$ cat config.mk
export PLATFORM = ihp-sg13g2
export DESIGN_NAME = vram_writer_flat
export DESIGN_NICKNAME = d
export VERILOG_FILES = /design/src/rtl/vram_writer_if.sv /design/src/rtl/vram_writer.sv /design/src/flat_wrapper.sv
export SDC_FILE = /design/constraint.sdc
export NUM_CORES = 1
export LEC_CHECK = 0
export ABC_AREA = 1
export BUFFER_PORTS_ARGS = -buffer_cell sg13g2_buf_1
export CORE_ASPECT_RATIO = 1.75
export CORE_MARGIN = 30
export CORE_UTILIZATION = 56
export CTS_BUF_LIST = sg13g2_buf_16
export DETAILED_ROUTE_END_ITERATION = 10
export PLACE_DENSITY = 0.81
export SYNTH_ARGS = -nofsm -noshare
export SYNTH_HDL_FRONTEND = slang
export SYNTH_SLANG_ARGS = --single-unit
$ cat constraint.sdc
create_clock -name clock_25mhz -period 1.8 [get_ports clock_25mhz]
set_input_delay 0.09 -clock clock_25mhz [delete_from_list [all_inputs] [get_ports clock_25mhz]]
set_output_delay 0.09 -clock clock_25mhz [all_outputs]
set_load 0.05 [all_outputs]
$ cat src/rtl/vram_writer_if.sv
// -----------------------------------------------------------------------------
// vram_writer_if
// Bundles the pixel-write handshake, fill request, status and VRAM write-port
// signals of vram_writer.
//   master : request side (drives wr_*, fill_*; observes ready/status/VRAM port)
//   slave  : the vram_writer itself
// Signals:
//   wr_valid/wr_ready       pixel write handshake
//   wr_x[7:0], wr_y[6:0]    pixel coordinates
//   wr_color[7:0]           pixel colour, RRRGGGBB
//   fill_start, fill_color  whole-framebuffer fill request and its colour
//   busy, drop_count[7:0]   status
//   vram_we, vram_waddr[14:0], vram_wdata[7:0]  registered VRAM write port
// -----------------------------------------------------------------------------
interface vram_writer_if;
    logic        wr_valid;
    logic        wr_ready;
    logic [7:0]  wr_x;
    logic [6:0]  wr_y;
    logic [7:0]  wr_color;
    logic        fill_start;
    logic [7:0]  fill_color;
    logic        busy;
    logic [7:0]  drop_count;
    logic        vram_we;
    logic [14:0] vram_waddr;
    logic [7:0]  vram_wdata;

    modport master (
        output wr_valid, wr_x, wr_y, wr_color, fill_start, fill_color,
        input  wr_ready, busy, drop_count, vram_we, vram_waddr, vram_wdata
    );

    modport slave (
        input  wr_valid, wr_x, wr_y, wr_color, fill_start, fill_color,
        output wr_ready, busy, drop_count, vram_we, vram_waddr, vram_wdata
    );
endinterface

$ cat src/rtl/vram_writer.sv
// -----------------------------------------------------------------------------
// vram_writer
// Queues pixel writes in a small FIFO and streams them to a VRAM write port,
// one per cycle. A fill request paints the whole framebuffer with one colour
// after all writes queued ahead of it have been written.
// Ports:
//   clock_25mhz  sole clock, rising edge
//   reset        asynchronous, active-high
//   bus          vram_writer_if.slave (handshake, fill, status, VRAM port)
// -----------------------------------------------------------------------------
module vram_writer #(
    parameter int unsigned FB_WIDTH   = 160,
    parameter int unsigned FB_HEIGHT  = 120,
    parameter int unsigned FIFO_DEPTH = 4
) (
    input  logic         clock_25mhz,
    input  logic         reset,
    vram_writer_if.slave bus
);
    localparam int unsigned PTR_W     = $clog2(FIFO_DEPTH);
    localparam logic [14:0] LAST_ADDR = 15'(FB_WIDTH * FB_HEIGHT - 1);

    typedef enum logic [1:0] {StIdle, StDrain, StFill} state_e;

    state_e         r_state, w_state_d;
    logic [PTR_W:0] r_wptr, r_rptr, w_wptr_d, w_rptr_d;
    logic [14:0]    r_fifo_addr  [FIFO_DEPTH];
    logic [7:0]     r_fifo_color [FIFO_DEPTH];
    logic           r_fill_pending, w_fill_pending_d;
    logic [7:0]     r_fill_color;
    logic [14:0]    r_fill_addr, w_fill_addr_d;
    logic [7:0]     r_drop_count;
    logic           r_vram_we;
    logic [14:0]    r_vram_waddr;
    logic [7:0]     r_vram_wdata;

    logic           w_empty, w_full, w_wr_ready, w_wr_accept, w_in_range;
    logic           w_push, w_drop, w_fill_accept, w_pop;
    logic [14:0]    w_push_addr;

    // Pointers carry one extra wrap bit to tell full from empty.
    assign w_empty = (r_wptr == r_rptr);
    assign w_full  = (r_wptr[PTR_W] != r_rptr[PTR_W]) &&
                     (r_wptr[PTR_W-1:0] == r_rptr[PTR_W-1:0]);

    assign w_wr_ready    = !w_full && !r_fill_pending && (r_state != StFill);
    assign w_wr_accept   = bus.wr_valid && w_wr_ready;
    assign w_in_range    = (32'(bus.wr_x) < FB_WIDTH) && (32'(bus.wr_y) < FB_HEIGHT);
    assign w_push        = w_wr_accept && w_in_range;
    assign w_drop        = w_wr_accept && !w_in_range;
    assign w_fill_accept = bus.fill_start && !r_fill_pending && (r_state != StFill);
    assign w_push_addr   = 15'(bus.wr_y) * 15'(FB_WIDTH) + 15'(bus.wr_x);

    // Popping also happens in idle so a write into an empty block reaches the
    // VRAM port two cycles after acceptance.
    assign w_pop = (r_state != StFill) && !w_empty;

    assign w_wptr_d = r_wptr + {{PTR_W{1'b0}}, w_push};
    assign w_rptr_d = r_rptr + {{PTR_W{1'b0}}, w_pop};

    always_comb begin
        w_state_d        = r_state;
        w_fill_pending_d = r_fill_pending;
        w_fill_addr_d    = r_fill_addr;
        if (w_fill_accept) begin
            w_fill_pending_d = 1'b1;
        end
        case (r_state)
            StIdle, StDrain: begin
                if (w_wptr_d != w_rptr_d) begin
                    w_state_d = StDrain;
                end else if (r_fill_pending) begin
                    // Queue drains this cycle: start the fill with no gap.
                    w_state_d        = StFill;
                    w_fill_pending_d = 1'b0;
                    w_fill_addr_d    = '0;
                end else begin
                    w_state_d = StIdle;
                end
            end
            StFill: begin
                if (r_fill_addr == LAST_ADDR) begin
                    w_state_d     = StIdle;
                    w_fill_addr_d = '0;
                end else begin
                    w_fill_addr_d = r_fill_addr + 15'd1;
                end
            end
            default: w_state_d = StIdle;
        endcase
    end

    always_ff @(posedge clock_25mhz or posedge reset) begin
        if (reset) begin
            r_state        <= StIdle;
            r_wptr         <= '0;
            r_rptr         <= '0;
            r_fill_pending <= 1'b0;
            r_fill_color   <= '0;
            r_fill_addr    <= '0;
            r_drop_count   <= '0;
            r_vram_we      <= 1'b0;
            r_vram_waddr   <= '0;
            r_vram_wdata   <= '0;
        end else begin
            r_state        <= w_state_d;
            r_wptr         <= w_wptr_d;
            r_rptr         <= w_rptr_d;
            r_fill_pending <= w_fill_pending_d;
            r_fill_addr    <= w_fill_addr_d;
            if (w_fill_accept) begin
                r_fill_color <= bus.fill_color;
            end
            if (w_drop && (r_drop_count != 8'hFF)) begin
                r_drop_count <= r_drop_count + 8'd1;
            end
            r_vram_we <= w_pop || (r_state == StFill);
            if (w_pop) begin
                r_vram_waddr <= r_fifo_addr[r_rptr[PTR_W-1:0]];
                r_vram_wdata <= r_fifo_color[r_rptr[PTR_W-1:0]];
            end else if (r_state == StFill) begin
                r_vram_waddr <= r_fill_addr;
                r_vram_wdata <= r_fill_color;
            end
        end
    end

    // FIFO storage needs no reset; the pointers define what is valid.
    always_ff @(posedge clock_25mhz) begin
        if (w_push) begin
            r_fifo_addr[r_wptr[PTR_W-1:0]]  <= w_push_addr;
            r_fifo_color[r_wptr[PTR_W-1:0]] <= bus.wr_color;
        end
    end

    assign bus.wr_ready   = w_wr_ready;
    assign bus.busy       = !w_empty || r_fill_pending || (r_state == StFill) || r_vram_we;
    assign bus.drop_count = r_drop_count;
    assign bus.vram_we    = r_vram_we;
    assign bus.vram_waddr = r_vram_waddr;
    assign bus.vram_wdata = r_vram_wdata;
endmodule

$ cat src/flat_wrapper.sv
// flat-port wrapper written by rule: the top's interface ports become plain ports
module vram_writer_flat 
#(
    parameter int unsigned FB_WIDTH   = 160,
    parameter int unsigned FB_HEIGHT  = 120,
    parameter int unsigned FIFO_DEPTH = 4
)
  (clock_25mhz, reset, bus_wr_valid, bus_wr_x, bus_wr_y, bus_wr_color, bus_fill_start, bus_fill_color, bus_wr_ready, bus_busy, bus_drop_count, bus_vram_we, bus_vram_waddr, bus_vram_wdata);
  vram_writer_if bus_i ();
  input  logic clock_25mhz;
  input  logic reset;
  input wire logic [$bits(bus_i.wr_valid)-1:0] bus_wr_valid;
  input wire logic [$bits(bus_i.wr_x)-1:0] bus_wr_x;
  input wire logic [$bits(bus_i.wr_y)-1:0] bus_wr_y;
  input wire logic [$bits(bus_i.wr_color)-1:0] bus_wr_color;
  input wire logic [$bits(bus_i.fill_start)-1:0] bus_fill_start;
  input wire logic [$bits(bus_i.fill_color)-1:0] bus_fill_color;
  output wire logic [$bits(bus_i.wr_ready)-1:0] bus_wr_ready;
  output wire logic [$bits(bus_i.busy)-1:0] bus_busy;
  output wire logic [$bits(bus_i.drop_count)-1:0] bus_drop_count;
  output wire logic [$bits(bus_i.vram_we)-1:0] bus_vram_we;
  output wire logic [$bits(bus_i.vram_waddr)-1:0] bus_vram_waddr;
  output wire logic [$bits(bus_i.vram_wdata)-1:0] bus_vram_wdata;
  assign bus_i.wr_valid = bus_wr_valid;
  assign bus_i.wr_x = bus_wr_x;
  assign bus_i.wr_y = bus_wr_y;
  assign bus_i.wr_color = bus_wr_color;
  assign bus_i.fill_start = bus_fill_start;
  assign bus_i.fill_color = bus_fill_color;
  assign bus_wr_ready = bus_i.wr_ready;
  assign bus_busy = bus_i.busy;
  assign bus_drop_count = bus_i.drop_count;
  assign bus_vram_we = bus_i.vram_we;
  assign bus_vram_waddr = bus_i.vram_waddr;
  assign bus_vram_wdata = bus_i.vram_wdata;
  vram_writer #(.FB_WIDTH(FB_WIDTH), .FB_HEIGHT(FB_HEIGHT), .FIFO_DEPTH(FIFO_DEPTH)) u_core (.clock_25mhz(clock_25mhz), .reset(reset), .bus(bus_i));
endmodule
$ cat ihp-sg13g2_excerpts/config.mk
# Some lines of ihp-sg13g2/config.mk
# The design's config.mk overrides what is set with ?=.
export DONT_USE_CELLS += \
sg13g2_lgcp_1 \
sg13g2_sighold \
sg13g2_slgcp_1 \
sg13g2_dfrbp_2
export MIN_ROUTING_LAYER    ?= Metal2
export MAX_ROUTING_LAYER    ?= Metal5
$ cat ihp-sg13g2_excerpts/tech.lef
# Some lines of ihp-sg13g2/lef/sg13g2_tech.lef
LAYER Metal1
  TYPE ROUTING ;
  DIRECTION HORIZONTAL ;
  PITCH 0.42 ;
  WIDTH 0.16 ;
END Metal1
LAYER Metal2
  TYPE ROUTING ;
  DIRECTION VERTICAL ;
  PITCH 0.48 ;
  WIDTH 0.20 ;
END Metal2
LAYER Metal3
  TYPE ROUTING ;
  DIRECTION HORIZONTAL ;
  PITCH 0.42 ;
  WIDTH 0.20 ;
END Metal3
LAYER Metal4
  TYPE ROUTING ;
  DIRECTION VERTICAL ;
  PITCH 0.48 ;
  WIDTH 0.20 ;
END Metal4
LAYER Metal5
  TYPE ROUTING ;
  DIRECTION HORIZONTAL ;
  PITCH 0.42 ;
  WIDTH 0.20 ;
END Metal5
# Some lines of ihp-sg13g2/lef/sg13g2_stdcell.lef
SITE CoreSite
  CLASS CORE ;
  SIZE 0.48 BY 3.78 ;
END CoreSite
$ cat ihp-sg13g2_excerpts/setRC.tcl
# Some lines of ihp-sg13g2/setRC.tcl
# Resistance in kohm and capacitance in pF, per um of wire. Final timing uses extracted values instead.
set_layer_rc -layer Metal2 -resistance 2.53519E-03 -capacitance 1.69121E-04
set_layer_rc -layer Metal3 -resistance 1.54329E-03 -capacitance 1.82832E-04
set_layer_rc -layer Metal4 -resistance 6.31424E-04 -capacitance 1.66454E-04
set_layer_rc -layer Metal5 -resistance 6.84051E-04 -capacitance 8.57431E-05
set_wire_rc -signal -resistance 2.07259E-03 -capacitance 1.73072E-04
set_wire_rc -clock -resistance 2.48603E-03 -capacitance 1.44812E-04
$ cat ihp-sg13g2_excerpts/cells.lib
/* Parts of the Liberty data used for synthesis and timing (excerpt, values as in the source). It
   holds, for a selection of cell families, the type with the most total area after synthesis of the
   first run. It also covers part of the worst setup path after layout of the first run. Some of
   that path's arcs have their delay table, with only the index points near the path's slews and
   loads. Of an arc's conditions, only those that set its delay on the path are kept. The other
   tables are samples, cut to their first index points. Everything else is left out. */
/* ihp-sg13g2/lib/sg13g2_stdcell_typ_1p20V_25C.lib */
library (sg13g2_stdcell_typ_1p20V_25C) {
  delay_model : table_lookup;
  capacitive_load_unit (1,pf);
  leakage_power_unit : "1pW";
  time_unit : "1ns";
  voltage_unit : "1V";
  nom_temperature : 25;
  nom_voltage : 1.2;
  operating_conditions (sg13g2_stdcell_typ_1p20V_25C) {
    process : 1;
    temperature : 25;
    voltage : 1.2;
  }
  lu_table_template (TIMING_DELAY_7x7ds1) {
    variable_1 : input_net_transition;
    variable_2 : total_output_net_capacitance;
  }
  power_lut_template (passive_POWER_7x1ds1) {
    variable_1 : input_transition_time;
  }
  cell (sg13g2_a21oi_1) {
    area : 9.072;
    cell_leakage_power : 114.477;
    pin (Y) {
      direction : "output";
      function : "!((A1*A2)+B1)";
    }
    pin (A1) {
      direction : "input";
      capacitance : 0.00301392;
    }
    pin (A2) {
      direction : "input";
      capacitance : 0.00304949;
    }
    pin (B1) {
      direction : "input";
      capacitance : 0.00287829;
    }
  }
  cell (sg13g2_buf_2) {
    area : 9.072;
    pin (X) {
      direction : "output";
      function : "A";
      timing () {
        related_pin : "A";
        timing_sense : positive_unate;
        timing_type : combinational;
        cell_rise (TIMING_DELAY_7x7ds1) {
          index_1 ("0.0186, 0.0966");
          index_2 ("0.001, 0.0468");
          values ( \
            "0.0560683, 0.126202", \
            "0.0935084, 0.164723" \
          );
        }
      }
    }
    pin (A) {
      direction : "input";
      capacitance : 0.00261926;
    }
  }
  cell (sg13g2_dfrbpq_1) {
    area : 48.9888;
    cell_leakage_power : 510.516;
    pin (Q) {
      direction : "output";
      function : "IQ";
    }
    pin (CLK) {
      direction : "input";
      capacitance : 0.00276968;
      internal_power () {
        rise_power (passive_POWER_7x1ds1) {
          index_1 ("0.0186, 0.0966, 0.174");
          values ( \
            "0.0110468, 0.0106605, 0.0106869" \
          );
        }
      }
    }
    pin (D) {
      direction : "input";
      capacitance : 0.00141962;
    }
    pin (RESET_B) {
      direction : "input";
      capacitance : 0.00508666;
    }
    ff (IQ,IQN) {
      clear : "RESET_B'";
      clocked_on : "CLK";
      next_state : "D";
    }
  }
  cell (sg13g2_dfrbpq_2) {
    area : 50.8032;
    pin (Q) {
      direction : "output";
      function : "IQ";
      timing () {
        related_pin : "CLK";
        timing_sense : non_unate;
        timing_type : rising_edge;
        cell_fall (TIMING_DELAY_7x7ds1) {
          index_1 ("0.0186, 0.0966, 0.174");
          index_2 ("0.001, 0.0468");
          values ( \
            "0.166796, 0.229169", \
            "0.204373, 0.266674", \
            "0.229688, 0.291984" \
          );
        }
      }
    }
    pin (CLK) {
      direction : "input";
      capacitance : 0.00277906;
    }
    pin (D) {
      direction : "input";
      capacitance : 0.00142328;
    }
    pin (RESET_B) {
      direction : "input";
      capacitance : 0.00513072;
    }
    ff (IQ,IQN) {
      clear : "RESET_B'";
      clocked_on : "CLK";
      next_state : "D";
    }
  }
  cell (sg13g2_nand2_1) {
    area : 7.2576;
    cell_leakage_power : 81.2456;
    pin (Y) {
      direction : "output";
      function : "!(A*B)";
    }
    pin (A) {
      direction : "input";
      capacitance : 0.00288593;
    }
    pin (B) {
      direction : "input";
      capacitance : 0.00297812;
    }
  }
  cell (sg13g2_nand3_1) {
    area : 9.072;
    pin (Y) {
      direction : "output";
      function : "!(A*B*C)";
      timing () {
        related_pin : "C";
        timing_sense : negative_unate;
        timing_type : combinational;
        cell_rise (TIMING_DELAY_7x7ds1) {
          index_1 ("0.0186, 0.0966, 0.174");
          index_2 ("0.001, 0.0234, 0.039");
          values ( \
            "0.0313866, 0.0958941, 0.139441", \
            "0.0617536, 0.139592, 0.184045", \
            "0.0792797, 0.175198, 0.224006" \
          );
        }
      }
    }
    pin (A) {
      direction : "input";
      capacitance : 0.00287977;
    }
    pin (B) {
      direction : "input";
      capacitance : 0.00300949;
    }
    pin (C) {
      direction : "input";
      capacitance : 0.00297917;
    }
  }
  cell (sg13g2_nor2_2) {
    area : 10.8864;
    pin (Y) {
      direction : "output";
      function : "!(A+B)";
      timing () {
        related_pin : "A";
        timing_sense : negative_unate;
        timing_type : combinational;
        cell_rise (TIMING_DELAY_7x7ds1) {
          index_1 ("0.0186, 0.0966, 0.174");
          index_2 ("0.001, 0.0234, 0.039");
          values ( \
            "0.0393946, 0.106203, 0.15156", \
            "0.0627281, 0.136898, 0.183051", \
            "0.0745904, 0.16073, 0.209575" \
          );
        }
      }
    }
    pin (A) {
      direction : "input";
      capacitance : 0.00580332;
    }
    pin (B) {
      direction : "input";
      capacitance : 0.00560432;
    }
  }
  cell (sg13g2_o21ai_1) {
    area : 9.072;
    cell_leakage_power : 126.64;
    pin (Y) {
      direction : "output";
      function : "!((A1+A2)*B1)";
    }
    pin (A1) {
      direction : "input";
      capacitance : 0.00337155;
    }
    pin (A2) {
      direction : "input";
      capacitance : 0.0033406;
    }
    pin (B1) {
      direction : "input";
      capacitance : 0.00320963;
    }
  }
  cell (sg13g2_xnor2_1) {
    area : 14.5152;
    pin (Y) {
      direction : "output";
      function : "!(A^B)";
      timing () {
        related_pin : "A";
        timing_sense : positive_unate;
        timing_type : combinational;
        when : "B";
        cell_fall (TIMING_DELAY_7x7ds1) {
          index_1 ("0.0186, 0.0966");
          index_2 ("0.001, 0.0234");
          values ( \
            "0.071193, 0.16795", \
            "0.106734, 0.203694" \
          );
        }
      }
    }
    pin (A) {
      direction : "input";
      capacitance : 0.00562179;
    }
    pin (B) {
      direction : "input";
      capacitance : 0.00508831;
    }
  }
}
== Yosys cells after proc, flatten, opt, wreduce, memory -nomap -nowiden ==
Memories as Yosys holds them, arrays and structs flattened.
Index checks and enable logic that the tools add are counted.

* Bits in registers: 64
* Bits in latches: 0
* Memory bits (writable): 92
* Bits in read-only memories: 0
* Bits of input ports: 35
* Output and inout port bits: 34
* Word-level logic and storage cells: 74
* Memories kept: 2

{| class="wikitable"
|+ Memories
! memory !! words !! bits a word !! read ports !! clocked after Yosys merged registers in !! write ports !! RTL line !! text
|-
| u_core.r_fifo_addr || 4 || 15 || 1 || 0 || 1 || vram_writer.sv:27 || <nowiki>logic [14:0] r_fifo_addr [FIFO_DEPTH];</nowiki>
|-
| u_core.r_fifo_color || 4 || 8 || 1 || 0 || 1 || vram_writer.sv:28 || <nowiki>logic [7:0] r_fifo_color [FIFO_DEPTH];</nowiki>
|}

* Add/subtract/negate cells: 5
* Multipliers: 1
* Div/mod/pow operators: 0
* Magnitude comparators: 2
* Eq/ne operators: 12
* Shift-type cells: 0
* Multiplexer cells: 18
* Bitwise operators: 0
* Reductions and logical operators: 24

{| class="wikitable"
|+ Operator list
! operator !! count
|-
| 15-bit two-way mux || 5
|-
| 15-bit case mux with 2 select lines || 1
|-
| 8-bit two-way mux || 2
|-
| 15-bit by 1-bit adder with 15-bit output, second input constant || 1
|-
| 15-bit by 8-bit adder with 15-bit output || 1
|-
| 15-bit equality test, second input constant || 1
|-
| 1-bit logical AND || 11
|-
| 7-bit by 3-bit multiplier with 10-bit output, second input constant || 1
|-
| 8-bit by 1-bit adder with 8-bit output, second input constant || 1
|-
| 8-bit < comparator, second input constant || 1
|-
| 8-bit != test, second input constant || 1
|-
| 7-bit < comparator, second input constant || 1
|-
| 3-bit by 1-bit adder with 3-bit output || 2
|-
| 1-bit two-way mux || 6
|-
| 2-bit two-way mux || 3
|-
| 1-bit zero test || 4
|-
| 1-bit logical OR || 4
|-
| 2-bit by 1-bit != test with 1-bit output, second input constant || 2
|-
| 2-bit != test, second input constant || 2
|-
| 2-bit case mux with 2 select lines || 1
|-
| 2-bit nonzero test || 2
|-
| 3-bit equality test || 1
|-
| 3-bit != test || 1
|-
| 3-bit AND reduction || 1
|-
| 6 further kinds || 6
|}

== Logic depth before layout (Yosys ltp) ==
Gate-level depths: netlist of the first run.

* Depth after elaboration: 11
* Mapped depth: 19
* Depth with buffers taken out: 15

== Least setup slack after synthesis of the first run ==
No wires, ideal clock.

* Kind: reg-to-reg
* Start: register u_core.r_wptr[1]
* End: register u_core.r_fill_addr[0]
* Library setup time: 120 ps
* Arrival time: 1397 ps
* Data required time: 1680 ps
* Slack: 283 ps
* Cell stages (with the launch flop): 17
* Buffers on the path: 4
* Clock period less this slack: 1517 ps
* Path through: dfrbpq_1 buf_8 xnor2_1 nand2_1 nor2_2 nor2_2 buf_8 nand3_1 xor2_1 nand3_1 nand2_1 nor2_2 nand3_1 buf_4 buf_8 nand3_1 nand2_1

* Cells in the longest elaborated chain, start to end: 11
* Elaborated cells between the ends (all ways): 15
* Those cells by class: add/sub (2); eq/ne (4); reduce/logical (9)

{| class="wikitable"
|+ Ends and longest elaborated chain
! element !! RTL line !! text
|-
| start, declared || vram_writer.sv:26 || <nowiki>logic [PTR_W:0] r_wptr, r_rptr, w_wptr_d, w_rptr_d;</nowiki>
|-
| start signal, assigned || vram_writer.sv:107 || <nowiki>r_wptr <= w_wptr_d;</nowiki>
|-
| 2-bit equality test || vram_writer.sv:44 || <nowiki>(r_wptr[PTR_W-1:0] == r_rptr[PTR_W-1:0]);</nowiki>
|-
| 1-bit logical AND || vram_writer.sv:43 || <nowiki>assign w_full = (r_wptr[PTR_W] != r_rptr[PTR_W]) &&</nowiki>
|-
| 1-bit zero test || vram_writer.sv:46 || <nowiki>assign w_wr_ready = !w_full && !r_fill_pending && (r_state != StFill);</nowiki>
|-
| 1-bit logical AND (2 in series) || vram_writer.sv:46 ||
|-
| 1-bit logical AND || vram_writer.sv:47 || <nowiki>assign w_wr_accept = bus.wr_valid && w_wr_ready;</nowiki>
|-
| 1-bit logical AND || vram_writer.sv:49 || <nowiki>assign w_push = w_wr_accept && w_in_range;</nowiki>
|-
| 3-bit by 1-bit adder with 3-bit output || vram_writer.sv:58 || <nowiki>assign w_wptr_d = r_wptr + {{PTR_W{1'b0}}, w_push};</nowiki>
|-
| 3-bit != test * || vram_writer.sv:70 || <nowiki>if (w_wptr_d != w_rptr_d) begin</nowiki>
|-
| 2-bit != test (no line) * || n/a ||
|-
| 3-bit AND reduction (no line) * || n/a ||
|-
| end signal, assigned || vram_writer.sv:110 || <nowiki>r_fill_addr <= w_fill_addr_d;</nowiki>
|-
| end, declared || vram_writer.sv:31 || <nowiki>logic [14:0] r_fill_addr, w_fill_addr_d;</nowiki>
|}

Mark *: on every way between the ends. The rest lies on a longest branch, timed or not.
A chain may end at the register's enable or synchronous reset.

== Worst setup path after layout of the first run ==
* Start: register u_core.r_wptr[0]
* End: register u_core.r_fill_addr[2]

* Cells in the longest elaborated chain, start to end: 11
* Elaborated cells between the ends (all ways): 15
* Those cells by class: add/sub (2); eq/ne (4); reduce/logical (9)

{| class="wikitable"
|+ Ends and longest elaborated chain
! element !! RTL line
|-
| 2-bit equality test || vram_writer.sv:44
|-
| 1-bit logical AND || vram_writer.sv:43
|-
| 1-bit zero test || vram_writer.sv:46
|-
| 1-bit logical AND (2 in series) || vram_writer.sv:46
|-
| 1-bit logical AND || vram_writer.sv:47
|-
| 1-bit logical AND || vram_writer.sv:49
|-
| 3-bit by 1-bit adder with 3-bit output * || vram_writer.sv:58
|-
| net u_core.w_wptr_d[1] || vram_writer.sv:26
|-
| 3-bit != test * || vram_writer.sv:70
|-
| 2-bit != test (no line) * || n/a
|-
| 3-bit AND reduction (no line) * || n/a
|}

The timed path passes the listed nets; every way through them passes the cells marked *.

== Cells and area after synthesis of the first run, for the excerpt's cell types ==
{| class="wikitable"
|+ Instances and area
! cell type !! count !! area (sq um)
|-
| dfrbpq_1 || 156 || 7642.3
|-
| nand2_1 || 190 || 1378.9
|-
| o21ai_1 || 87 || 789.3
|-
| a21oi_1 || 73 || 662.3
|-
| nand3_1 || 49 || 444.5
|-
| xnor2_1 || 23 || 333.8
|-
| nor2_2 || 10 || 108.9
|-
| buf_2 || 1 || 9.1
|-
| types not in the excerpt (22) || 260 || 2401.5
|-
| all cells || 849 || 13770.5
|}

== Cell delays on the worst setup path of the routed design of the first run ==
Loads are pin plus wire capacitance. Wire resistance can move a delay away from a plain table lookup.

* Kind: reg-to-reg
* Clock arrival at the launching flip-flop: 0.2810 ns

{| class="wikitable"
|+ Arcs
! cell type !! pins !! edges !! input wire delay (ns) !! slew at the input (ns) !! load (pF) !! arc delay (ns) !! output arrival (ns)
|-
| dfrbpq_2 || CLK->Q || rise->fall || 0.0000 || 0.0198 || 0.0252 || 0.2001 || 0.4810
|-
| xnor2_1 || A->Y || fall->fall || 0.0001 || 0.0510 || 0.0095 || 0.1225 || 0.6037
|-
| nand3_1 || C->Y || fall->rise || 0.0001 || 0.0750 || 0.0077 || 0.0756 || 0.6794
|-
| nand3_1 || B->Y || rise->fall || 0.0001 || 0.0590 || 0.0140 || 0.1476 || 0.8270
|-
| nor2_2 || A->Y || fall->rise || 0.0002 || 0.1375 || 0.0134 || 0.1134 || 0.9406
|-
| buf_2 || A->X || rise->rise || 0.0002 || 0.0885 || 0.0100 || 0.1035 || 1.0443
|-
| nand3_1 || B->Y || rise->fall || 0.0001 || 0.0340 || 0.0197 || 0.1725 || 1.2169
|-
| nand2_2 || B->Y || fall->rise || 0.0004 || 0.1838 || 0.0150 || 0.0956 || 1.3129
|-
| nand2_2 || A->Y || rise->fall || 0.0004 || 0.0700 || 0.0035 || 0.0478 || 1.3611
|-
| nand2_1 || A->Y || fall->rise || 0.0000 || 0.0327 || 0.0111 || 0.0572 || 1.4183
|-
| nand2_2 || A->Y || rise->fall || 0.0002 || 0.0652 || 0.0115 || 0.0660 || 1.4846
|-
| nor2_2 || A->Y || fall->rise || 0.0002 || 0.0600 || 0.0136 || 0.0916 || 1.5764
|-
| nand3_1 || B->Y || rise->fall || 0.0003 || 0.0783 || 0.0112 || 0.1374 || 1.7140
|-
| buf_2 || A->X || fall->fall || 0.0001 || 0.1152 || 0.0355 || 0.1501 || 1.8643
|-
| nand3_1 || A->Y || fall->rise || 0.0011 || 0.0682 || 0.0036 || 0.0496 || 1.9150
|-
| nand2_1 || A->Y || rise->fall || 0.0000 || 0.0414 || 0.0063 || 0.0604 || 1.9754
|}

* Arrival time: 1.9754 ns
* Data required time: 1.9604 ns
* Slack: -0.0150 ns

==> results of run 1 <==
## registers in the layout, indices dropped and copies added, names as in the netlist
| name | count |
|---|---|
| u_core.r_fifo_addr | 60 |
| u_core.r_fifo_color | 32 |
| u_core.bus.vram_waddr | 15 |
| u_core.r_fill_addr | 15 |
| u_core.bus.drop_count | 8 |
| u_core.bus.vram_wdata | 8 |
| u_core.r_fill_color | 8 |
| u_core.r_rptr | 3 |
| u_core.r_wptr | 3 |
| u_core.r_state | 2 |
| u_core.bus.vram_we | 1 |
| u_core.r_fill_pending | 1 |
## stage by stage
step	utilization [%]	hold WS, ps
floorplan	-	221
global placement	62.9	264
detailed placement	62.9	278
CTS	72.7	0.887
global route	73.1	5.11
finish	73.1	19.4
## Yosys cell counts (7+ instances only)
| cell | number | area (sq um) |
|---|---|---|
| nand2_1 | 190 | 1380 |
| dfrbpq_1 | 156 | 7640 |
| o21ai_1 | 87 | 789 |
| inv_1 | 80 | 435 |
| a21oi_1 | 73 | 662 |
| nand3_1 | 49 | 445 |
| buf_1 | 39 | 283 |
| nor2_1 | 39 | 283 |
| xnor2_1 | 23 | 334 |
| mux2_1 | 22 | 399 |
| a22oi_1 | 20 | 217 |
| xor2_1 | 13 | 189 |
| nor2_2 | 10 | 109 |
| a221oi_1 | 9 | 131 |
| nand2b_1 | 7 | 63.5 |
## metal layers
metal   share of wire [%]  track usage, %
Metal2                 56            22.1
Metal5                  0               0
Metal4                5.9           0.375
Metal3                 38            10.6
## critical path, stage by stage, from the launching register on
cell and delay (ps):
dfrbpq_2 200, xnor2_1 120, nand3_1 80, nand3_1 150
nor2_2 110, buf_2 100, nand3_1 170, nand2_2 100
nand2_2 50, nand2_1 60, nand2_2 70, nor2_2 90
nand3_1 140, buf_2 150, nand3_1 50, nand2_1 60
## cells by family after synthesis
group,count (synthesis),share of synthesized area (%)
other cells,1,0.0527
flops,156,55.5
compound gates,192,13.3
mux,22,2.90
buf+inv,126,6.25
simple gates,316,18.2
xor+xnor,36,3.79
## power by group
| group | switching, uW | internal, uW |
|---|---|---|
| registers | 570 | 6890 |
| clock network | 1380 | 3940 |
| logic | 2780 | 1410 |
| total | 4720 | 12200 |
## cell type report
class / count / area (sq um)
Tie cell: 92 / 668
Clock inverter: 4 / 21.8
Clock buffer: 49 / 2220
Sequential cell: 156 / 7650
Fill cell: 984 / 6490
Timing Repair Buffer: 172 / 1360
Multi-Input combinational cell: 566 / 5270
Inverter: 80 / 435
## worst max path at each step
stage | endpoint | depth (start not counted) | slack (ps) | startpoint
3_5_place_dp | u_core.r_fill_addr[2] | 15 | 30 | u_core.r_state[1]
4_1_cts | u_core.r_fill_addr[0] | 14 | 70 | u_core.r_wptr[0]
2_1_floorplan | u_core.r_fill_addr[0] | 16 | 280 | u_core.r_wptr[1]
3_3_place_gp | u_core.r_fill_addr[9] | 14 | 150 | u_core.r_rptr[2]
6_report | u_core.r_fill_addr[2] | 15 | -10 | u_core.r_wptr[0]
5_1_grt | u_core.r_fill_addr[5] | 15 | -150 | u_core.r_wptr[0]
## repair_timing
action | CTS | global route
endpoints found under the setup margin | 11 | 24
setup buffers | 1 | 8
pin swaps | 1 | 13
gates resized for setup | 0 | 7
hold buffers | 8 | 0
endpoints found under the hold margin | 8 | 0
==> qor.yml, run 1 <==
synth:
  yosysWarnings: 1
  avgSynthCellArea_sq_um: 16.2
  ys_seq_area_share_pct: 55.5
  synth-main-ff-cell: "dfrbpq_1"
  netlist_area_sq_um: 13800
  syn_inst: 849
  synthDistinctLibCells: 30
  ys_seq_elements: 156
detailed_routing:
  via_per_inst: 5.94
  routed_wl_um: 28300
  avgRoutedWirePerCell_um: 25.3
  wl_metal2_um: 16000
  drt_iter0_drc: 488
  vias: 6649
  drtAntennaViolNets: 0
  dr.pass1.iters: 4
  drc: 0
  route.metal3.wl_um: 10700
  wl_metal4_um: 1660
worst_setup_path:
  arrival_ps: 1980
  rr_startpoint: "u_core.r_wptr[0]"
  crit_fanout: 7
  cp-start-kind: "flip-flop"
  end_kind: "flip-flop"
  ff2ff_path_depth: 15
  crit_type: "flip-flop to flip-flop"
  r2r-end: "u_core.r_fill_addr[2]"
  r2r_setup_slack_ps: -10
  worstPathRequired_ps: 1960
die:
  num_rows: 54
  die_y_um: 267
  pin_count: 69
  core_area_sq_um: 24100
  initial_core_util_pct: 57.1
  die_area_sq_um: 47800
  dieWidth_um: 179
  taps: 0
power:
  p_leak_uw: 0.552
  p_total_uw: 17000
  p_per_area_nw_per_um2: 963
  ir_drop_v: 0.0184
sta:
  fmax_ghz: 0.551
  hold_viol_final: 0
  setup-tns-final_ps: -73.4
  post-route-period-util_pct: 101
  slew_violations: 0
  setup_slack_ps: -15.0
  period_needed_ps: 1810
  skew_ps: 11.4
  setup_viol: 9
  relSlewSlack_pct: 88.8
  drv_fanout: 1
  worst_pin_slew_ps: 280
place:
  dp_cells: 1049
  postPlaceCellArea_sq_um: 15200
  portBuffers: 68
  dp_hpwl_um: 20100
  gp_congestion: 0.504
  pre_cts_slack_ps: 34.8
cells_and_area:
  syn2layout_area_growth_pct: 27.9
  fin_cells: 1119
  nets: 1152
  drive_gt1_share_pct: 7.42
  layout_commonest_cell: "nand2_1"
  final_cell_mix: "189 x nand2_1, 153 x dfrbpq_1, 151 x buf_1, 92 x tiehi, 87 x o21ai_1"
  antennaDiodeCount: 0
  finalInstanceArea_sq_um: 17600
status:
  violations: "max-fanout violations, negative setup slack"
  status: "finished with violations"
hold_path:
  hold_path_end: "u_core.r_fill_color[6]"
  hold_depth: 2
  hold_class: "input pin to flip-flop"
  min_from: "bus_fill_color[6]"
clock_network:
  cts.clk_slew.worst_paths_ps: 20
  htreeDepth: 5
  worstSkewPairLatency_ps: 290
  cts_buffers: 49
  clock-sinks: 156
  root_buffer: "buf_16"
  cts_buffer_depth: 3
  cts_tree: "done"
global_routing:
  antenna_found_initial: 0
  grt_start_max_net_pins: 17
  grt_pass1_vias: 6492
  grt_util_all_layers_pct: 7.98
  overflow: 0
  grt_first_pass_wirelength_um: 44100
run:
  drv_cap: 0
Note: power is estimated with default switching activity, not from simulation.
==> inputs of run 2 (changes only) <==
--- a/config.mk
+++ b/config.mk
@@ -13,6 +13,7 @@
 export CTS_BUF_LIST = sg13g2_buf_16
 export DETAILED_ROUTE_END_ITERATION = 10
 export PLACE_DENSITY = 0.81
+export SETUP_SLACK_MARGIN = 0.5
 export SYNTH_ARGS = -nofsm -noshare
 export SYNTH_HDL_FRONTEND = slang
 export SYNTH_SLANG_ARGS = --single-unit
==> qor.yml, run 2 (synthesized netlist as in run 1, its figures left out) <==
cells_and_area:
  antennaDiodeCount: 0  # unchanged
  fillers: 654  # -34%
  final_cell_mix: "154 x nand2_1, 149 x dfrbpq_1, 141 x buf_1, 92 x tiehi, 87 x o21ai_1"
  nets: 1216  # +5.6%
  fin_cells: 1183  # +5.7%
  largest_reg_flops: 60  # unchanged
  drive_gt1_share_pct: 21.6  # +14 points
  layout_commonest_cell: "nand2_1"
  syn2layout_area_growth_pct: 46.7
  finalInstanceArea_sq_um: 20200  # +15%
power:
  pwr-share-clk_pct: 28.5  # -2.9 points
  p_per_area_nw_per_um2: 958  # -0.49%
  p_seq_share_pct: 39.6  # -4.4 points
  ir_drop_v: 0.0176  # -4.4%
  p_leak_uw: 0.490  # -11%
  p_switching_uw: 6200  # +31%
  p_total_uw: 19400  # +14%
  intPower_uw: 13200  # +7.5%
  switching_share_pct: 32.0  # +4.2 points
  combPwrFrac_pct: 31.8  # +7.1 points
detailed_routing:
  vias: 8594  # +29%
  drc: 0  # unchanged
  route.metal3.wl_um: 16000  # +50%
  via_per_inst: 7.26  # +22%
  routed_wl_um: 45800  # +62%
  dr.pass1.iters: 5  # +1
  drt_iter0_drc: 929  # +90%
  wl_metal4_um: 7390  # +350%
  drtAntennaViolNets: 0  # unchanged
  wl_metal2_um: 22300  # +39%
  avgRoutedWirePerCell_um: 38.7  # +53%
global_routing:
  grt_pass1_vias: 7372  # +14%
  overflow: 0  # unchanged
  grt_start_max_net_pins: 17  # unchanged
  antenna_found_initial: 0  # unchanged
  grt_util_all_layers_pct: 10.2  # +2.2 points
  grt_first_pass_wirelength_um: 54600  # +24%
worst_setup_path:
  crit_fanout: 7  # unchanged
  slowest_delay_ps: 240  # +40 ps
  worst-path-buf-inv: 4  # +2
  crit_family: "simple AND/OR/NAND/NOR gates"
  critPathSlowestCell: "nand3_1"
  crit_type: "flip-flop to flip-flop"
  arrival_ps: 2300  # +320 ps
  worstPathRequired_ps: 1960  # about the same
  end_kind: "flip-flop"
  path_cells: "xnor2_1 -> nand3_1 -> nand3_1 -> buf_1 -> nor2_2 -> nand3_1 -> buf_1 -> nand3_1 -> nand2_2 -> nand2_2 -> nor2_2 -> nand3_1 -> buf_4 -> buf_1 -> nand2_2"
  cp_common_cell: "nand3_1"
  cp-start-kind: "flip-flop"
place:
  gp_congestion: 0.507  # +0.60%
  postPlaceCellArea_sq_um: 15100  # about the same
  dp_hpwl_um: 20200  # +0.51%
  portBuffers: 68  # unchanged
  dp_cells: 1046  # -0.29%
die:
  dieWidth_um: 179  # unchanged
  initial_core_util_pct: 57.1  # unchanged
  die_area_sq_um: 47800  # unchanged
  taps: 0  # unchanged
  die_y_um: 267  # unchanged
  num_rows: 54  # unchanged
  pin_count: 69  # unchanged
  core_area_sq_um: 24100  # unchanged
clock_network:
  cts_tree: "done"
  cts.clk_slew.worst_paths_ps: 20  # about the same
  clock-sinks: 156  # unchanged
  cts_buffer_depth: 3  # unchanged
  cts_buffers: 49  # unchanged
  htreeDepth: 5  # unchanged
  root_buffer: "buf_16"
  worstSkewPairLatency_ps: 300  # about the same
hold_path:
  hold_class: "input pin to flip-flop"
sta:
  rsz0062_at_grt: "true"
  post-route-period-util_pct: 119  # +18 points
  fmax_ghz: 0.468  # -15%
  skew_ps: 14.3  # +2.89 ps
  worst_pin_slew_ps: 407  # +126 ps
  setup_viol: 41  # +32
  setup-tns-final_ps: -6820  # -6740 ps
  drv_fanout: 1  # unchanged
  hold_viol_final: 0  # unchanged
  setup_slack_ps: -337  # -322 ps
  relSlewSlack_pct: 83.8  # -5.0 points
  period_needed_ps: 2140  # +322 ps
  slew_violations: 0  # unchanged
run:
  drv_cap: 0  # unchanged
status:
  status: "finished with violations"
  violations: "max-fanout violations, negative setup slack"
[run 2: final timing paths]
kind,startpoint,cells after the start,slack [ps],to
setup reg to reg,u_core.r_wptr[0],15,-340,u_core.r_state[1]
setup / recovery,u_core.r_wptr[0],15,-340,u_core.r_state[1]
hold / removal,bus_wr_color[3],3,30,u_core.r_fifo_color[0][3]
min in group asynchronous,reset,2,80,u_core.r_fill_addr[1]
max in group asynchronous,reset,4,1100,u_core.r_wptr[2]
hold reg to reg,u_core.r_fifo_color[0][3],2,290,u_core.r_fifo_color[0][3]
[run 2: metal layers]
layer,vias up,GRT usage (%),part of all wire [%]
Metal4,24,1.74,16
Metal2,4175,27.5,49
Metal3,882,13.0,35
Metal1,3513,-,-
Metal5,-,0,0.30
[run 2: per-stage QoR]
step / setup slack (ps) / utilization [%] / hold WS, ps
after floorplan: 287 / - / 221
after global placement: 131 / 62.8 / 274
after detailed placement: 42.3 / 62.8 / 280
after CTS: 150 / 77.8 / 15.2
after global routing: -382 / 83.8 / 26.9
final: -337 / 83.8 / 26.1
[run 2: what timing repair did]
action / 4_1_cts / 5_1_grt
setup buffers: 46 / 29
pin swaps: 23 / 34
resized for setup: 136 / 180
setup endpoints to repair: 138 / 153
hold endpoints to repair: 9 / 0
hold buffers: 9 / 0
[run 2: layout make-up]
class | count | area (sq um) | share of cell area (%)
inverters | 80 | 562 | 2.78
clock buffers | 49 | 2220 | 11.0
clock inverters | 4 | 21.8 | 0.108
flip-flops and latches | 156 | 7650 | 37.9
multi-input cells | 566 | 5610 | 27.8
tie cells | 92 | 668 | 3.31
repair buffers | 236 | 3460 | 17.1
[run 2: tightest hold or removal path: stages]
cell     delay [ps]
buf_1            50
inv_1            70
o21ai_1          70
[run 2: power groups by stage]
| stage | combinational, uW | clock, uW | sequential, uW |
|---|---|---|---|
| finish | 6160 | 5520 | 7670 |
| global route | 6510 | 5650 | 7750 |
| CTS | 4500 | 5360 | 7450 |
| detailed placement | 3960 | 0 | 7450 |
| global placement | 3850 | 0 | 7410 |
| floorplan | 2520 | 0 | 7760 |
==> inputs of run 3 (changes only) <==
==> constraint.sdc (replaced) <==
create_clock -name clock_25mhz -period 1.8 [get_ports clock_25mhz]
set_input_delay 0.36 -clock clock_25mhz [delete_from_list [all_inputs] [get_ports clock_25mhz]]
set_output_delay 0.36 -clock clock_25mhz [all_outputs]
set_load 0.05 [all_outputs]
==> qor.yml, run 3 (synthesized netlist as in run 1, its figures left out) <==
cells_and_area:
  antennaDiodeCount: 0  # unchanged
  fillers: 710  # +8.6%
  drive_gt1_share_pct: 19.7  # -1.9 points
  multi_input_area_sq_um: 5520  # -1.6%
  layout_commonest_cell: "buf_1"
  fin_cells: 1183  # unchanged
  syn2layout_area_growth_pct: 43.0
  final_cell_mix: "154 x buf_1, 153 x nand2_1, 147 x dfrbpq_1, 92 x tiehi, 87 x o21ai_1"
  largest_reg_flops: 60  # unchanged
  nets: 1216  # unchanged
  register_area_sq_um: 7660  # about the same
hold_path:
  hold_path_end: "u_core.r_fill_color[0]"
  hold_class: "input pin to flip-flop"
  hold_depth: 2  # -1
  min_from: "bus_fill_color[0]"
sta:
  setup-tns-final_ps: -249  # +6570 ps
  skew_ps: 10.9  # -3.44 ps
  rsz0062_at_grt: "true"
  hold_ws_ps: 265  # +239 ps
  setup_slack_ps: -47.6  # +289 ps
  post-route-period-util_pct: 103  # -16 points
  period_needed_ps: 1850  # -289 ps
  drv_fanout: 1  # unchanged
  relSlewSlack_pct: 87.3  # +3.5 points
  setup_viol: 11  # -73%
  fmax_ghz: 0.541  # +16%
  worst_pin_slew_ps: 319  # -87.2 ps
  slew_violations: 0  # unchanged
  hold_viol_final: 0  # unchanged
worst_setup_path:
  cp-start-kind: "flip-flop"
  crit_fanout: 8  # +1
  ff2ff_path_depth: 16  # +1
  crit_type: "flip-flop to flip-flop"
  r2r-end: "u_core.r_fill_addr[8]"
  r2r_setup_slack_ps: -50  # +290 ps
  worstPathRequired_ps: 1950  # about the same
  rr_startpoint: "u_core.r_rptr[0]"
  end_kind: "flip-flop"
  arrival_ps: 2000  # -300 ps
die:
  initial_core_util_pct: 57.1  # unchanged
  die_area_sq_um: 47800  # unchanged
  taps: 0  # unchanged
  die_y_um: 267  # unchanged
  core_area_sq_um: 24100  # unchanged
  dieWidth_um: 179  # unchanged
  pin_count: 69  # unchanged
  num_rows: 54  # unchanged
detailed_routing:
  route.metal3.wl_um: 14800  # -7.3%
  drtAntennaViolNets: 0  # unchanged
  via_per_inst: 7.01  # -3.6%
  wl_metal4_um: 7870  # +6.5%
  dr.pass1.iters: 5  # unchanged
  wl_metal2_um: 20800  # -6.8%
  drt_iter0_drc: 1056  # +14%
  vias: 8288  # -3.6%
  avgRoutedWirePerCell_um: 36.8  # -4.8%
  routed_wl_um: 43600  # -4.8%
  drc: 0  # unchanged
clock_network:
  root_buffer: "buf_16"
  cts_tree: "done"
  cts_hold_buf: 0  # -9
  clock-sinks: 156  # unchanged
  cts_buffers: 49  # unchanged
  worstSkewPairLatency_ps: 290  # about the same
  htreeDepth: 5  # unchanged
  cts.clk_slew.worst_paths_ps: 20  # about the same
  cts_buffer_depth: 3  # unchanged
power:
  p_leak_uw: 0.500  # +2.2%
  p_seq_share_pct: 40.9  # +1.3 points
  combPwrFrac_pct: 29.7  # -2.1 points
  ir_drop_v: 0.0241  # +37%
  pwr-share-clk_pct: 29.4  # +0.9 points
  p_switching_uw: 5850  # -5.6%
  intPower_uw: 12800  # -2.7%
  switching_share_pct: 31.3  # -0.66 points
  p_per_area_nw_per_um2: 947  # -1.1%
place:
  gp_congestion: 0.512  # +1.1%
  portBuffers: 68  # unchanged
  dp_cells: 1050  # +0.38%
  dp_hpwl_um: 20200  # about the same
global_routing:
  overflow: 0  # unchanged
  grt_util_all_layers_pct: 10.1  # -0.023 points
  antenna_found_initial: 0  # unchanged
  grt_first_pass_wirelength_um: 54500  # -0.21%
  grt_start_max_net_pins: 17  # unchanged
  grt_pass1_vias: 7347  # -0.34%
status:
  status: "finished with violations"
  violations: "max-fanout violations, negative setup slack"
run:
  drv_cap: 0  # unchanged
-- run 3: how the worst max path moves through the flow --
| stage | from | slack [ps] | endpoint |
|---|---|---|---|
| after floorplan | bus_wr_y[5] | 290 | u_core.r_fill_addr[0] |
| after global placement | bus_wr_y[3] | 70 | u_core.r_fifo_addr[1][12] |
| after detailed placement | bus_wr_y[5] | 20 | u_core.r_fill_addr[4] |
| after CTS | u_core.r_fill_addr[0] | 260 | u_core.r_fill_addr[14] |
| after global routing | u_core.r_fill_addr[0] | -170 | u_core.r_fill_addr[14] |
| final | u_core.r_rptr[0] | -50 | u_core.r_fill_addr[8] |
-- run 3: metal layers --
| metal | track usage, % | part of all wire (%) | vias to the layer above |
|---|---|---|---|
| Metal3 | 12.6 | 34 | 868 |
| Metal4 | 2.08 | 18 | 22 |
| Metal5 | 0 | 0.28 | - |
| Metal1 | - | - | 3508 |
| Metal2 | 27.5 | 48 | 3890 |
-- run 3: what timing repair did --
item                       4_1_cts  5_1_grt
gates resized for setup        130      102
pin swaps                       32       37
setup buffers                   59       21
gates cloned                     0        0
hold endpoints to repair         0        0
setup endpoints to repair      143      145
-- run 3: stage by stage --
stage                     utilization (%)  worst slack [ps]  power, uW  cell area (sq um)
after floorplan                         -               286      10300              14500
after global placement               63.2              71.3      11200              15200
after detailed placement             63.2              23.5      11400              15200
after CTS                            77.7               258      17300              18700
after global routing                 81.7              -167      19200              19700
final                                81.7             -47.6      18700              19700
-- run 3: critical path: stages (launching register included) --
cell and delay [ps]:
dfrbpq_2 200, xnor2_1 130, nand2_1 90, nor2_2 110, nor2_2 60, buf_2 110, nand2_1 50, nand2_1 70
nand2_2 60, nand3_1 150, nand2_2 70, nand2_2 70, nor2_2 90, nand3_1 160, buf_4 150, nand3_1 50
nand2_1 80
-- run 3: power by group through the flow --
stage | Combinational (uW) | Clock [uW] | Sequential [uW]
after CTS | 4450 | 5350 | 7460
after detailed placement | 3940 | 0 | 7450
after floorplan | 2530 | 0 | 7760
final | 5540 | 5490 | 7630
after global placement | 3840 | 0 | 7410
after global routing | 5860 | 5620 | 7720
-- run 3: area by class of cell --
class / count / share of cell area, %
Timing Repair Buffer: 236 / 15.6
Clock buffer: 49 / 11.3
Clock inverter: 4 / 0.111
Sequential cell: 156 / 38.9
Inverter: 80 / 2.65
Tie cell: 92 / 3.39
Multi-Input combinational cell: 566 / 28.0
